[config.mk]
export PLATFORM = asap7
export DESIGN_NAME = con_ff_unit
export DESIGN_NICKNAME = d
export VERILOG_FILES = /design/src/rtl/con_ff_unit.sv
export SDC_FILE = /design/constraint.sdc
export NUM_CORES = 1
export LEC_CHECK = 0
export BUFFER_PORTS_ARGS = -buffer_cell BUFx3_ASAP7_75t_R
export CORE_AREA = 1 1 5.1 5.3
export CORNER = BC
export CTS_BUF_LIST = BUFx4_ASAP7_75t_R
export CTS_CLUSTER_DIAMETER = 30
export CTS_CLUSTER_SIZE = 14
export DETAILED_ROUTE_END_ITERATION = 16
export DIE_AREA = 0 0 6.1 6.3
export PLACE_DENSITY = 0.74
export SYNTH_ARGS = -nofsm -noshare
export SYNTH_HDL_FRONTEND = slang
export SYNTH_SLANG_ARGS = --single-unit
[constraint.sdc]
# times in ps, capacitances in fF
create_clock -name clock -period 210 [get_ports clock]
set_clock_uncertainty 15 [all_clocks]
set_input_delay 10.5 -clock clock [delete_from_list [all_inputs] [get_ports clock]]
set_output_delay 10.5 -clock clock [all_outputs]
set_load 10 [all_outputs]
[src/rtl/con_ff_unit.sv]
// -----------------------------------------------------------------------------
// con_ff_unit
// Condition-code flip-flop for the datapath branch logic. On each rising edge
// of con_in the bus value is tested against cond_code and the result is
// latched into con_out. Provides an illegal-code flag, a valid/clear handshake
// and, when the CON_STATS_EN macro is defined, saturating branch statistics.
//
// Parameters
//   DATA_W  width of bus_in (two's complement)
//   CODE_W  width of cond_code (minimum 4)
//   CNT_W   width of the statistics counters (CON_STATS_EN only)
//
// Ports
//   clock      in   system clock, all state on rising edge
//   clear      in   asynchronous active-low reset
//   bus_in     in   value under test
//   cond_code  in   condition select
//   con_in     in   evaluate request, acted on at its 0->1 transition
//   con_clr    in   drop the current result (con_out, con_valid -> 0)
//   con_out    out  latched condition result
//   con_valid  out  con_out holds a live evaluation
//   cond_ill   out  last evaluation used an undefined code
//   eval_cnt   out  evaluations performed          (CON_STATS_EN only)
//   taken_cnt  out  evaluations that returned 1    (CON_STATS_EN only)
//
// Optional feature macro: CON_STATS_EN
// -----------------------------------------------------------------------------
module con_ff_unit #(
    parameter int DATA_W = 32,
    parameter int CODE_W = 4,
    parameter int CNT_W  = 16
) (
    input  logic              clock,
    input  logic              clear,
    input  logic [DATA_W-1:0] bus_in,
    input  logic [CODE_W-1:0] cond_code,
    input  logic              con_in,
    input  logic              con_clr,
    output logic              con_out,
    output logic              con_valid,
    output logic              cond_ill
`ifdef CON_STATS_EN
    ,
    output logic [CNT_W-1:0]  eval_cnt,
    output logic [CNT_W-1:0]  taken_cnt
`endif
);

    typedef enum logic [0:0] {
        ST_IDLE  = 1'b0,
        ST_VALID = 1'b1
    } state_e;

    // Parameter sanity: codes 0..7 need at least four bits so that codes
    // above 7 remain expressible and flagged as illegal.
    if (CODE_W < 4 || CNT_W < 1) begin : g_bad_param
        $error("con_ff_unit: CODE_W must be >= 4 and CNT_W >= 1");
    end

    // Returns {illegal, result} for a bus value and condition code.
    function automatic logic [1:0] cond_eval(input logic [DATA_W-1:0] bus,
                                             input logic [CODE_W-1:0] code);
        logic z;
        logic n;
        logic d;
        logic ill;
        z   = ~|bus;
        n   = bus[DATA_W-1];
        d   = 1'b0;
        ill = 1'b0;
        if (|code[CODE_W-1:3]) begin
            ill = 1'b1;
            d   = 1'b0;
        end else begin
            case (code[2:0])
                3'd0:    d = z;
                3'd1:    d = ~z;
                3'd2:    d = ~n;
                3'd3:    d = n;
                3'd4:    d = ~n & ~z;
                3'd5:    d = n | z;
                3'd6:    d = 1'b1;
                3'd7:    d = 1'b0;
                default: d = 1'b0;
            endcase
        end
        return {ill, d};
    endfunction

    state_e     state_q, state_d;
    logic       con_in_q;
    logic       con_out_q, con_out_d;
    logic       con_valid_q, con_valid_d;
    logic       cond_ill_q, cond_ill_d;
    logic       evt_s;
    logic [1:0] eval_s;

    // Rising-edge detect: a con_in held high evaluates only once.
    assign evt_s  = con_in & ~con_in_q;
    assign eval_s = cond_eval(bus_in, cond_code);

    // Next-state and result logic; a new evaluation wins over con_clr.
    always_comb begin
        state_d    = state_q;
        con_out_d  = con_out_q;
        cond_ill_d = cond_ill_q;
        case (state_q)
            ST_IDLE: begin
                if (evt_s) begin
                    state_d    = ST_VALID;
                    con_out_d  = eval_s[0];
                    cond_ill_d = eval_s[1];
                end else begin
                    state_d = ST_IDLE;
                end
            end
            ST_VALID: begin
                if (evt_s) begin
                    state_d    = ST_VALID;
                    con_out_d  = eval_s[0];
                    cond_ill_d = eval_s[1];
                end else if (con_clr) begin
                    state_d    = ST_IDLE;
                    con_out_d  = 1'b0;
                    cond_ill_d = 1'b0;
                end else begin
                    state_d = ST_VALID;
                end
            end
            default: begin
                state_d    = ST_IDLE;
                con_out_d  = 1'b0;
                cond_ill_d = 1'b0;
            end
        endcase
        con_valid_d = (state_d == ST_VALID);
    end

    // State, edge-detect and output registers.
    always_ff @(posedge clock or negedge clear) begin
        if (!clear) begin
            state_q     <= ST_IDLE;
            con_in_q    <= 1'b0;
            con_out_q   <= 1'b0;
            con_valid_q <= 1'b0;
            cond_ill_q  <= 1'b0;
        end else begin
            state_q     <= state_d;
            con_in_q    <= con_in;
            con_out_q   <= con_out_d;
            con_valid_q <= con_valid_d;
            cond_ill_q  <= cond_ill_d;
        end
    end

    assign con_out   = con_out_q;
    assign con_valid = con_valid_q;
    assign cond_ill  = cond_ill_q;

`ifdef CON_STATS_EN
    logic [CNT_W-1:0] eval_cnt_q, eval_cnt_d;
    logic [CNT_W-1:0] taken_cnt_q, taken_cnt_d;

    // Saturating statistics; only the async reset clears them, not con_clr.
    always_comb begin
        eval_cnt_d  = eval_cnt_q;
        taken_cnt_d = taken_cnt_q;
        if (evt_s) begin
            if (eval_cnt_q != {CNT_W{1'b1}}) begin
                eval_cnt_d = eval_cnt_q + CNT_W'(1);
            end else begin
                eval_cnt_d = eval_cnt_q;
            end
            if (eval_s[0] && (taken_cnt_q != {CNT_W{1'b1}})) begin
                taken_cnt_d = taken_cnt_q + CNT_W'(1);
            end else begin
                taken_cnt_d = taken_cnt_q;
            end
        end else begin
            eval_cnt_d  = eval_cnt_q;
            taken_cnt_d = taken_cnt_q;
        end
    end

    // Statistics counter registers.
    always_ff @(posedge clock or negedge clear) begin
        if (!clear) begin
            eval_cnt_q  <= {CNT_W{1'b0}};
            taken_cnt_q <= {CNT_W{1'b0}};
        end else begin
            eval_cnt_q  <= eval_cnt_d;
            taken_cnt_q <= taken_cnt_d;
        end
    end

    assign eval_cnt  = eval_cnt_q;
    assign taken_cnt = taken_cnt_q;
`endif

endmodule

# --- Yosys cells after proc, flatten, opt, wreduce, memory -nomap -nowiden ---
# Cells that the tools add are included.
totals:
  regBits: 4
  latchBits: 0
  ramBits: 0
  rom_bits: 0
  input_bits: 40
  out_inout_bits: 3
  memories: 0
classes:
  addsub: 0
  mul: 0
  div: 0
  n_lt_le_gt_ge: 0
  n_eq_ne: 9
  n_shift: 0
  n_mux: 14
  bitwise_logic: 6
  reduce_logical: 4
op_table:
  columns: ["op", "count"]
  rows:
  - ["OR reduction 32 bit", 1]
  - ["== test 3 bit, second input constant", 4]
  - ["two-way mux 1 bit", 10]
  - ["case mux 1 bit (8 select lines)", 1]
  - ["== test 3 x 2 -> 1 bit, second input constant", 2]
  - ["case mux 1 bit (2 select lines)", 3]
  - ["== test 3 x 1 -> 1 bit, second input constant", 1]
  - ["zero test 3 bit", 1]
  - ["inequality test 3 x 2 -> 1 bit, second input constant", 1]
  - ["inverter 1 bit", 3]
  - ["bitwise AND 1 bit", 2]
  - ["inequality test 2 bit, second input constant", 1]
  - ["AND reduction 2 bit", 1]
  - ["zero test 1 bit", 1]
  - ["OR 1 bit", 1]

# --- Logic depth before layout (Yosys ltp) ---
# Gate-level depths: netlist (run 1).
logic_depth:
  ltp_word: 7
  ltp_mapped: 6
  depth_no_buf: 6

# --- Worst setup path before layout (run 1) ---
# No wires, ideal clock.
synth_timing:
  path_type: "input to register"
  from: "input port bus_in[4]"
  to: "register con_out_q, in the netlist con_out"
  arrival_time_ps: 159.2
  required_time_ps: 189.5
  slack_ps: 30.4
  path_stages: 6
  n_path_buf: 0
  cell_sequence: "OR4x1 -> OR5x1 -> OR4x1 -> OR4x1 -> AND4x1 -> AO22x2"
synth_between:
  elab_chain_cells: 7
synth_rtl:
  columns: ["element", "line_no", "rtl"]
  rows:
  - ["start: declaration", "35", "input logic [DATA_W-1:0] bus_in,"]
  - ["OR reduction 32 bit (*)", "67", "z = ~|bus;"]
  - ["zero test 1 bit", "67", null]
  - ["OR 1 bit", "81", "3'd5: d = n | z;"]
  - ["case mux 1 bit (8 select lines) (*)", "75", "case (code[2:0])"]
  - ["two-way mux 1 bit (*)", "71", "if (|code[CODE_W-1:3]) begin"]
  - ["two-way mux 1 bit, on equally long branches", "118, 109", null]
  - ["case mux 1 bit (2 select lines) (*)", "107", "case (state_q)"]
  - ["end signal: assignment", "150", "con_out_q <= con_out_d;"]
  - ["end: declaration", "92", "logic con_out_q, con_out_d;"]
# Mark *: on every way between the ends. The rest lies on a longest branch, timed or not. The select of a mux whose other input is x is not followed.
# A chain may end at the register's enable or synchronous reset.

# --- Worst setup path in the final report (run 1) ---
# Same ends and word-level chain as after synthesis.

==> results.cfg, run 1 <==
[status]
status = finished clean

[final_layout]
syn2layout_area_growth_pct = 127.6
drive_gt1_frac = 0.6263
fillers = 97
stdcell_area_um2 = 10.59
antenna_cells = 0
multiInputGateArea_um2 = 2.741
regArea_um2 = 1.516
fin_cells = 129
final_nets = 141
post-route-util = 0.6453

[clock_tree]
clock_latency_ps = 33
clk_pin_slew_ps = 8
cts_htree_levels = 1
cts_setup_buffers = 0
cts_tree = built
cts_root_buffer = BUFx4
cts_resized = 0
cts_sinks = 4
clk_path_buf_depth = 2
cts_made_buffers = 3

[sta]
finalCriticalPeriod_ps = 162.1
hold_slack_ps = 1.761
setup_viol = 0
relSlewSlack = 0.9138
rsz0062_at_grt = false
timing.fmax_mhz = 6168
fin_ws_ps = 47.87
setup_tns_ps = 0
finalHoldViolCount = 0
period_share = 0.7721
worst_pin_slew_ps = 27.58
drv_slew = 0

[grt]
grt_max_degree = 6
top_usage_layer = M3
grtUsageTotal = 0.05872
grt_pass1_vias = 717
grt_use_m4 = 0.08486
grt_overflow = 0
m2_usage = 0.07819
grt_pass1_wl_um = 279
grt_util_m3 = 0.1025

[yosys]
yosys.area.top_type = DFFASRHQNx1
synth_area_um2 = 4.651
async_flop_share = 1.000
yosysUniqueCellTypes = 16
synth-seq-cells = 4
yosys_warnings = 1
ys.flop_type = DFFASRHQNx1
synth_area_per_cell_um2 = 0.1224
synthCells = 38
yosysSeqAreaShare = 0.3260
yosys-top-cells-area = DFFASRHQNx1 33%, OR4x1 15%, OR5x1 10%, INVx1 7.5%, AND3x1 5.6%
synth.top_cell.area_share = 0.3260

[place]
io_buffers = 42
placedCellCount = 113
dp_hpwl_um = 145.6
post-place-ws_ps = 14.74
postPlaceCellArea_um2 = 9.331
gp_congestion = 0.5252

[critical_path]
worstPathCellList = BUFx3, OR4x1, OR5x1, OR4x1, OR4x1, AND4x1, AO22x2
cp.depth = 7
arrival_ps = 176
critPathRequiredTime_ps = 224
r2r_cells = 3
worstPathMaxFanout = 4
path_buf_inv = 1
worstSetupEndpointType = register
r2r_setup_slack_ps = 78
r2r_start = con_in_q$_DFF_PN0_
slowest_delay_ps = 36
worst_setup_path_start_kind = primary input
crit_top_cell = OR4x1
rr_endpoint = cond_ill$_DFFE_PN0P_
slowest_stage = OR4x1
cp_top_family = simple AND/OR/NAND/NOR gates
critical_path_class = in2reg

[drt]
viasPerCell = 4.946
drc = 0
ant_nets = 0
num_vias = 638
firstDrtPassIters = 2
drt-total-wl_um = 168
drt_iter0_drc = 8
wl_per_cell_um = 1.302

[hold_path]
min_path_type = in2async

[floorplanning]
fp.dieArea_um2 = 38.43
die_x_um = 6.100
core_area_um2 = 16.40
die_y_um = 6.300
rows = 15
initial_core_util = 0.2836
boundaryPins = 43

[power]
power_uw = 124.3
power_density_mw_per_mm2 = 11740
peakVddDrop_v = 0.003692
power_leakage_nw = 5.835

[job]
maxCapViolations = 0
## report_power, final
group	total, mW	leakage (nW)	switching, mW	internal (mW)
sequential	0.0261	0.452	0.00141	0.0247
clock	0.0451	0.228	0.0113	0.0338
combinational	0.0531	5.15	0.0215	0.0316
## Yosys cell counts, drive strengths merged, types with 2 or more instances
cell type	instances
AND3	3
DFFASRHQN	4
INV	8
NAND2	2
OR4	7
OR5	4
## cell usage in the layout, fill, tap and decap left out
cell type,count
BUFx3,42
BUFx2,13
INVx1,8
OR4x1,7
OR5x1,4
DFFASRHQNx1,4
TIEHIx1,4
AND3x1,3
BUFx4,3
NAND2x1,2
OAI21x1,1
OA21x2,1
AO32x1,1
XOR2x2,1
OA211x2,1
NOR2x1,1
AND4x1,1
AOI211x1,1
AO22x2,1
## cell type report
type	count	area share
Clock buffer	3	0.02893
Sequential cell	4	0.1433
Multi-Input combinational cell	25	0.2590
Inverter	8	0.03306
Tie cell	4	0.01653
Tap cell	30	0.08264
Timing Repair Buffer	55	0.4366
## worst min-delay path, stage by stage
cell	delay, ps
BUFx2	10
BUFx2	11
BUFx2	12
BUFx3	11
BUFx2	16
## what timing repair did
| action | CTS | global route |
|---|---|---|
| hold buffers | 13 | 0 |
| endpoints found under the hold margin | 8 | 0 |
| setup endpoints to repair | 0 | 0 |
## registers in the layout (all words and copies together) (netlist names)
signal and cells:
cond_ill 1, con_valid 1, con_out 1, con_in_q 1
## how the worst max path moves through the flow
stage,start,end,slack (ps)
2_1_floorplan,bus_in[4],con_out$_DFFE_PN0P_,30
3_3_place_gp,bus_in[4],con_out$_DFFE_PN0P_,16
3_5_place_dp,bus_in[4],con_out$_DFFE_PN0P_,15
4_1_cts,bus_in[4],con_out$_DFFE_PN0P_,48
5_1_grt,bus_in[4],con_out$_DFFE_PN0P_,44
6_report,bus_in[4],con_out$_DFFE_PN0P_,48
## metal layers
metal	part of all wire	wire [um]
M2	0.29	48
M4	0.26	44
M7	0	0
M3	0.39	66
M5	0.048	8
M6	0	0
## kinds of logic (layout without fill, tap and decap cells)
family / count (synthesis) / in the layout / synth area share
flip-flops: 4 / 4 / 0.3260
other: 1 / 4 / 0.009404
XOR/XNOR: 1 / 1 / 0.03448
AND/OR/NAND/NOR: 18 / 18 / 0.3887
AO/OA/AOI/OAI: 6 / 6 / 0.1661
buffers and inverters: 8 / 66 / 0.07524
Note: power is estimated with default switching activity, not from simulation.
==> inputs of run 2 (changes only) <==
ABC_AREA = 1   (was unset)
CORE_AREA = unset   (was 1 1 5.1 5.3)
CORE_MARGIN = 1   (was unset)
CORE_UTILIZATION = 43   (was unset)
DIE_AREA = unset   (was 0 0 6.1 6.3)
PLACE_DENSITY = 0.89   (was 0.74)
clock period = 150 ps   (was 210 ps; I/O delays follow)
==> run 2 against run 1 <==
Routed wire length rose by 9.5%. Area after synthesis rose by 60%. Worst setup slack got worse by 42 ps. Die area fell by 1.2%. Clock-buffer cell count did not move. Cell count rose by 27%. Non-clock buffer count rose by 3. Sequential share of layout area fell by 3.2 points. Worst hold slack got worse by 0.45 ps. Global-route usage rose by 1.4 points. First-iteration DRC count fell by 88%. Critical path depth fell by 2.
==> results.cfg, run 2 <==
[critical_path]
rr_endpoint = cond_ill$_DFFE_PN0P_
arrival_ps = 149
worstPathMaxFanout = 2
slowest_delay_ps = 42
r2r_cells = 5
worstPathCellList = AND2x2, INVx2, OA21x2, AO32x1, BUFx2
crit_start = con_in_q$_DFF_PN0_
r2r_setup_slack_ps = 6
r2r_start = con_in_q$_DFF_PN0_
worstSetupEndpointType = register
slowest_stage = DFFASRHQNx1
worst_setup_path_start_kind = register
critPathRequiredTime_ps = 155
critical_path_class = reg2reg

[floorplanning]
boundaryPins = 43
die_x_um = 6.162
core_area_um2 = 16.62
die_y_um = 6.162
initial_core_util = 0.4482
rows = 15
fp.dieArea_um2 = 37.97

[place]
io_buffers = 42
dp_hpwl_um = 162.5
placedCellCount = 145
gp_congestion = 0.4941

[clock_tree]
cts_sinks = 4
cts_root_buffer = BUFx4
clk_pin_slew_ps = 8
clock_latency_ps = 33
clk_path_buf_depth = 2
cts_made_buffers = 3
cts_tree = built
cts_htree_levels = 1

[power]
power_leakage_nw = 7.731
p_comb_frac = 0.485
intPower_uw = 132.6
clock_power_share = 0.329
seq_power_share = 0.186
swShare = 0.3169
peakVddDrop_v = 0.005519
power_density_mw_per_mm2 = 14250
switchingPower_uw = 61.51

[grt]
grt_pass1_vias = 882
grtUsageTotal = 0.07315
grt_pass1_wl_um = 329
grt_max_degree = 5
grt_overflow = 0

[yosys]
yosys-top-cells-area = NOR2x1 25%, DFFASRHQNx1 20%, NAND2x1 12%, NAND2x2 7.8%, INVx1 5.3%
synth_area_um2 = 7.450
async_flop_share = 1.000
ys.flop_type = DFFASRHQNx1
synth-seq-cells = 4
yosysMostFrequentCell = NOR2x1
synth_area_per_cell_um2 = 0.1064
synth.top_cell.area_share = 0.2466
yosys_warnings = 1
yosys.area.top_type = NOR2x1
yosys-top-cells-count = 21 x NOR2x1, 10 x NAND2x1, 9 x INVx1
synthCells = 70
yosysSeqAreaShare = 0.2035
yosysUniqueCellTypes = 17

[drt]
drt-m2-wl_um = 42
drc = 0
num_vias = 775
drt_iter0_drc = 1
drt-total-wl_um = 184
viasPerCell = 4.726
dr_wl_m3_um = 89
firstDrtPassIters = 2
wl_per_cell_um = 1.122
ant_nets = 0
route.m4.wl_um = 29

[final_layout]
final_common_cell = BUFx3
drive_gt1_frac = 0.5597
final_nets = 176
antenna_cells = 0
fin_cells = 164
fillers = 83
most-common-layout-cells = 42 x BUFx3, 21 x NOR2x1, 16 x BUFx2
syn2layout_area_growth_pct = 82.79

[sta]
timing.fmax_mhz = 6945
finalCriticalPeriod_ps = 144.0
worst_pin_slew_ps = 24.59
rsz0062_at_grt = false
setup_tns_ps = 0
finalHoldViolCount = 0
period_share = 0.9599
relSlewSlack = 0.9232
setup_viol = 0
drv_slew = 0

[job]
maxCapViolations = 0

[hold_path]
holdPathStages = 6
min_delay_worst_endpoint = con_out$_DFFE_PN0P_
hp-start = cond_code[0]
min_path_type = in2reg

[status]
status = finished clean
## run 2: power groups by stage
stage	clock [mW]	sequential [mW]	combinational, mW
after floorplan	0	0.0363	0.0407
final	0.0638	0.0362	0.0941
after global placement	0	0.0365	0.0830
after detailed placement	0	0.0366	0.0843
after CTS	0.0643	0.0362	0.0940
after global routing	0.0673	0.0363	0.0976
## run 2: worst max-delay path: cells and delay by family, from the launching register on
family | cells | cell delay (ps)
buffers and inverters | 2 | 19
AND/OR/NAND/NOR | 1 | 20
flip-flops | 1 | 42
AO/OA/AOI/OAI | 2 | 35
## run 2: cell type report
type,count,area [um^2],area share
repair buffers,58,4.841,0.3555
flip-flops and latches,4,1.516,0.1113
inverters,10,0.4811,0.03533
clock buffers,3,0.3062,0.02248
multi-input cells,55,5.424,0.3983
tie cells,4,0.1750,0.01285
well taps,30,0.8748,0.06424
## run 2: cells by family after synthesis
family,share of synthesized area
and+or+nand+nor,0.5734
AOI/OAI and AO/OA,0.1546
buffers and inverters,0.06262
DFF,0.2035
other,0.005871
## run 2: worst max path at each step
stage | end | slack [ps] | cells past startpoint
2_1_floorplan | con_out$_DFFE_PN0P_ | 13 | 6
3_3_place_gp | con_out$_DFFE_PN0P_ | 5 | 11
3_5_place_dp | con_out$_DFFE_PN0P_ | 3 | 11
4_1_cts | cond_ill$_DFFE_PN0P_ | 5 | 5
5_1_grt | cond_ill$_DFFE_PN0P_ | 2 | 5
6_report | cond_ill$_DFFE_PN0P_ | 6 | 5
## run 2: repair_timing
action / in CTS / in global routing
endpoints found under the hold margin: 8 / 0
setup endpoints to repair: 0 / 1
hold buffers: 16 / 0
gates resized for setup: 0 / 1
setup buffers: 0 / 0
## run 2: through the flow
| step | hold WS (ps) | instance area, um^2 | util | power, mW | setup WS [ps] |
|---|---|---|---|---|---|
| finish | 1.312 | 13.62 | 0.8193 | 0.1941 | 6.012 |
| global route | 2.814 | 13.62 | 0.8193 | 0.2012 | 1.528 |
| CTS | 0.5220 | 13.60 | 0.8184 | 0.1945 | 4.917 |
| detailed placement | -13.73 | 12.13 | 0.7298 | 0.1208 | 2.602 |
| global placement | -13.84 | 12.13 | 0.7298 | 0.1195 | 5.263 |
| floorplan | -24.40 | 7.582 | - | 0.07703 | 12.74 |
## run 2: metal layers
layer  share of wire  track usage  vias to the layer above
M1                 -            -                      338
M7                 0            0                        -
M4              0.16      0.06147                       24
M2              0.23      0.09295                      361
M6                 0            0                        0
M3              0.48       0.1525                       52
M5              0.12      0.05583                        0
==> inputs of run 3 (changes only) <==
ABC_AREA = unset   (was 1)
CORE_AREA = 1 1 5.1 5.3   (was unset)
CORE_MARGIN = unset   (was 1)
CORE_UTILIZATION = unset   (was 43)
DIE_AREA = 0 0 6.1 6.3   (was unset)
PLACE_DENSITY = 0.74   (was 0.89)
==> run 3 against run 2 <==
First-iteration DRC count rose to 5.0 times the previous value. Clock power hardly changed. Routed wire length shrank 13%. Flip-flop and latch count is the same. Sequential share of layout area up 2.9 points. Worst hold slack worse by 0.49 ps. Die area rose by 1.2%. Clock-buffer cell count did not move. Register-to-register slack better by 12 ps. Via count fell by 17%.
==> results.cfg, run 3 (synthesized netlist as in run 1, its figures left out) <==
[floorplanning]
boundaryPins = 43
die_y_um = 6.300
core_area_um2 = 16.40
initial_core_util = 0.2836
fp.dieArea_um2 = 38.43
rows = 15
die_x_um = 6.100

[clock_tree]
clock_latency_ps = 33
cts_sinks = 4
cts_resized = 0
clk_path_buf_depth = 2
cts_made_buffers = 3
cts_setup_buffers = 0
clk_pin_slew_ps = 7
cts_htree_levels = 1
cts_tree = built
cts_root_buffer = BUFx4

[critical_path]
r2r_setup_slack_ps = 18
critPathRequiredTime_ps = 154
critical_path_class = in2reg
rr_endpoint = cond_ill$_DFFE_PN0P_
r2r_start = con_in_q$_DFF_PN0_
worstSetupEndpointType = register
worstPathMaxFanout = 4
arrival_ps = 153
r2r_cells = 3
worst_setup_path_start_kind = primary input

[final_layout]
stdcell_area_um2 = 10.83
antenna_cells = 0
final_nets = 144
regArea_um2 = 1.516
drive_gt1_frac = 0.6373
syn2layout_area_growth_pct = 132.9
multiInputGateArea_um2 = 2.741
fillers = 98
fin_cells = 132
most-common-layout-cells = 44 x BUFx3, 14 x BUFx2, 8 x INVx1
final_common_cell = BUFx3

[grt]
grtUsageTotal = 0.05756
grt_overflow = 0
grt_pass1_wl_um = 273
grt_max_degree = 6
grt_use_m4 = 0.06766
grt_util_m3 = 0.1009
m2_usage = 0.08119
grt_pass1_vias = 720
top_usage_layer = M3

[sta]
finalHoldViolCount = 0
finalCriticalPeriod_ps = 149.1
worst_pin_slew_ps = 26.76
setup_tns_ps = 0
fin_ws_ps = 0.9242
setup_viol = 0
period_share = 0.9938
rsz0062_at_grt = true
timing.fmax_mhz = 6708
relSlewSlack = 0.9164
drv_slew = 0

[drt]
ant_nets = 0
firstDrtPassIters = 2
viasPerCell = 4.879
drc = 0
wl_per_cell_um = 1.220
num_vias = 644
drt_iter0_drc = 5
drt-total-wl_um = 161

[job]
maxCapViolations = 0

[power]
power_uw = 175.7
power_leakage_nw = 6.085
peakVddDrop_v = 0.005284
power_density_mw_per_mm2 = 16220

[place]
gp_congestion = 0.5777
postPlaceCellArea_um2 = 9.506
post-place-ws_ps = -33.52
io_buffers = 42
dp_hpwl_um = 145.8
placedCellCount = 115

[hold_path]
min_delay_worst_endpoint = con_valid$_DFF_PN0_
hp-start = con_clr
min_path_type = in2reg
holdPathStages = 5

[status]
status = finished clean
==> run 3: critical path: stages <==
cell     delay [ps]
BUFx3            10
OR4x1            26
OR5x1            26
OR4x1            35
NAND2x1          11
AND4x1           21
AO22x2           16
==> run 3: area by class of cell <==
| class | instances | share of cell area |
|---|---|---|
| inverters | 8 | 0.03230 |
| repair buffers | 58 | 0.4495 |
| well taps | 30 | 0.08075 |
| multi-input cells | 25 | 0.2530 |
| flip-flops and latches | 4 | 0.1400 |
| tie cells | 4 | 0.01615 |
| clock buffers | 3 | 0.02826 |
==> run 3: power by group <==
group / internal [mW] / switching [mW]
logic: 0.0454 / 0.0303
registers: 0.0345 / 0.00198
clock network: 0.0473 / 0.0162
total: 0.127 / 0.0485
==> run 3: repair_timing <==
item,in CTS,in global routing
hold buffers,14,0
endpoints found under the hold margin,8,0
endpoints found under the setup margin,0,1
==> run 3: through the flow <==
step                      hold WS [ps]    util
after floorplan                 -24.40       -
after global placement          -13.83  0.5796
after detailed placement        -13.70  0.5796
after CTS                       0.4823  0.6604
after global routing             1.697  0.6604
final                           0.8248  0.6604
==> run 3: worst max-delay path by stage <==
stage	from	end	slack, ps	cells after the start
CTS	bus_in[29]	con_out$_DFFE_PN0P_	1	7
floorplan	bus_in[29]	con_out$_DFFE_PN0P_	-19	6
global route	bus_in[29]	con_out$_DFFE_PN0P_	-1	7
detailed placement	bus_in[29]	con_out$_DFFE_PN0P_	-34	7
global placement	bus_in[29]	con_out$_DFFE_PN0P_	-31	7
finish	bus_in[29]	con_out$_DFFE_PN0P_	0.9	7
==> run 3: routing by layer <==
metal  wire length (um)  part of all wire
M7                    0                 0
M4                   35              0.22
M3                   67              0.42
M6                    0                 0
M2                   44              0.27
M5                   15             0.093
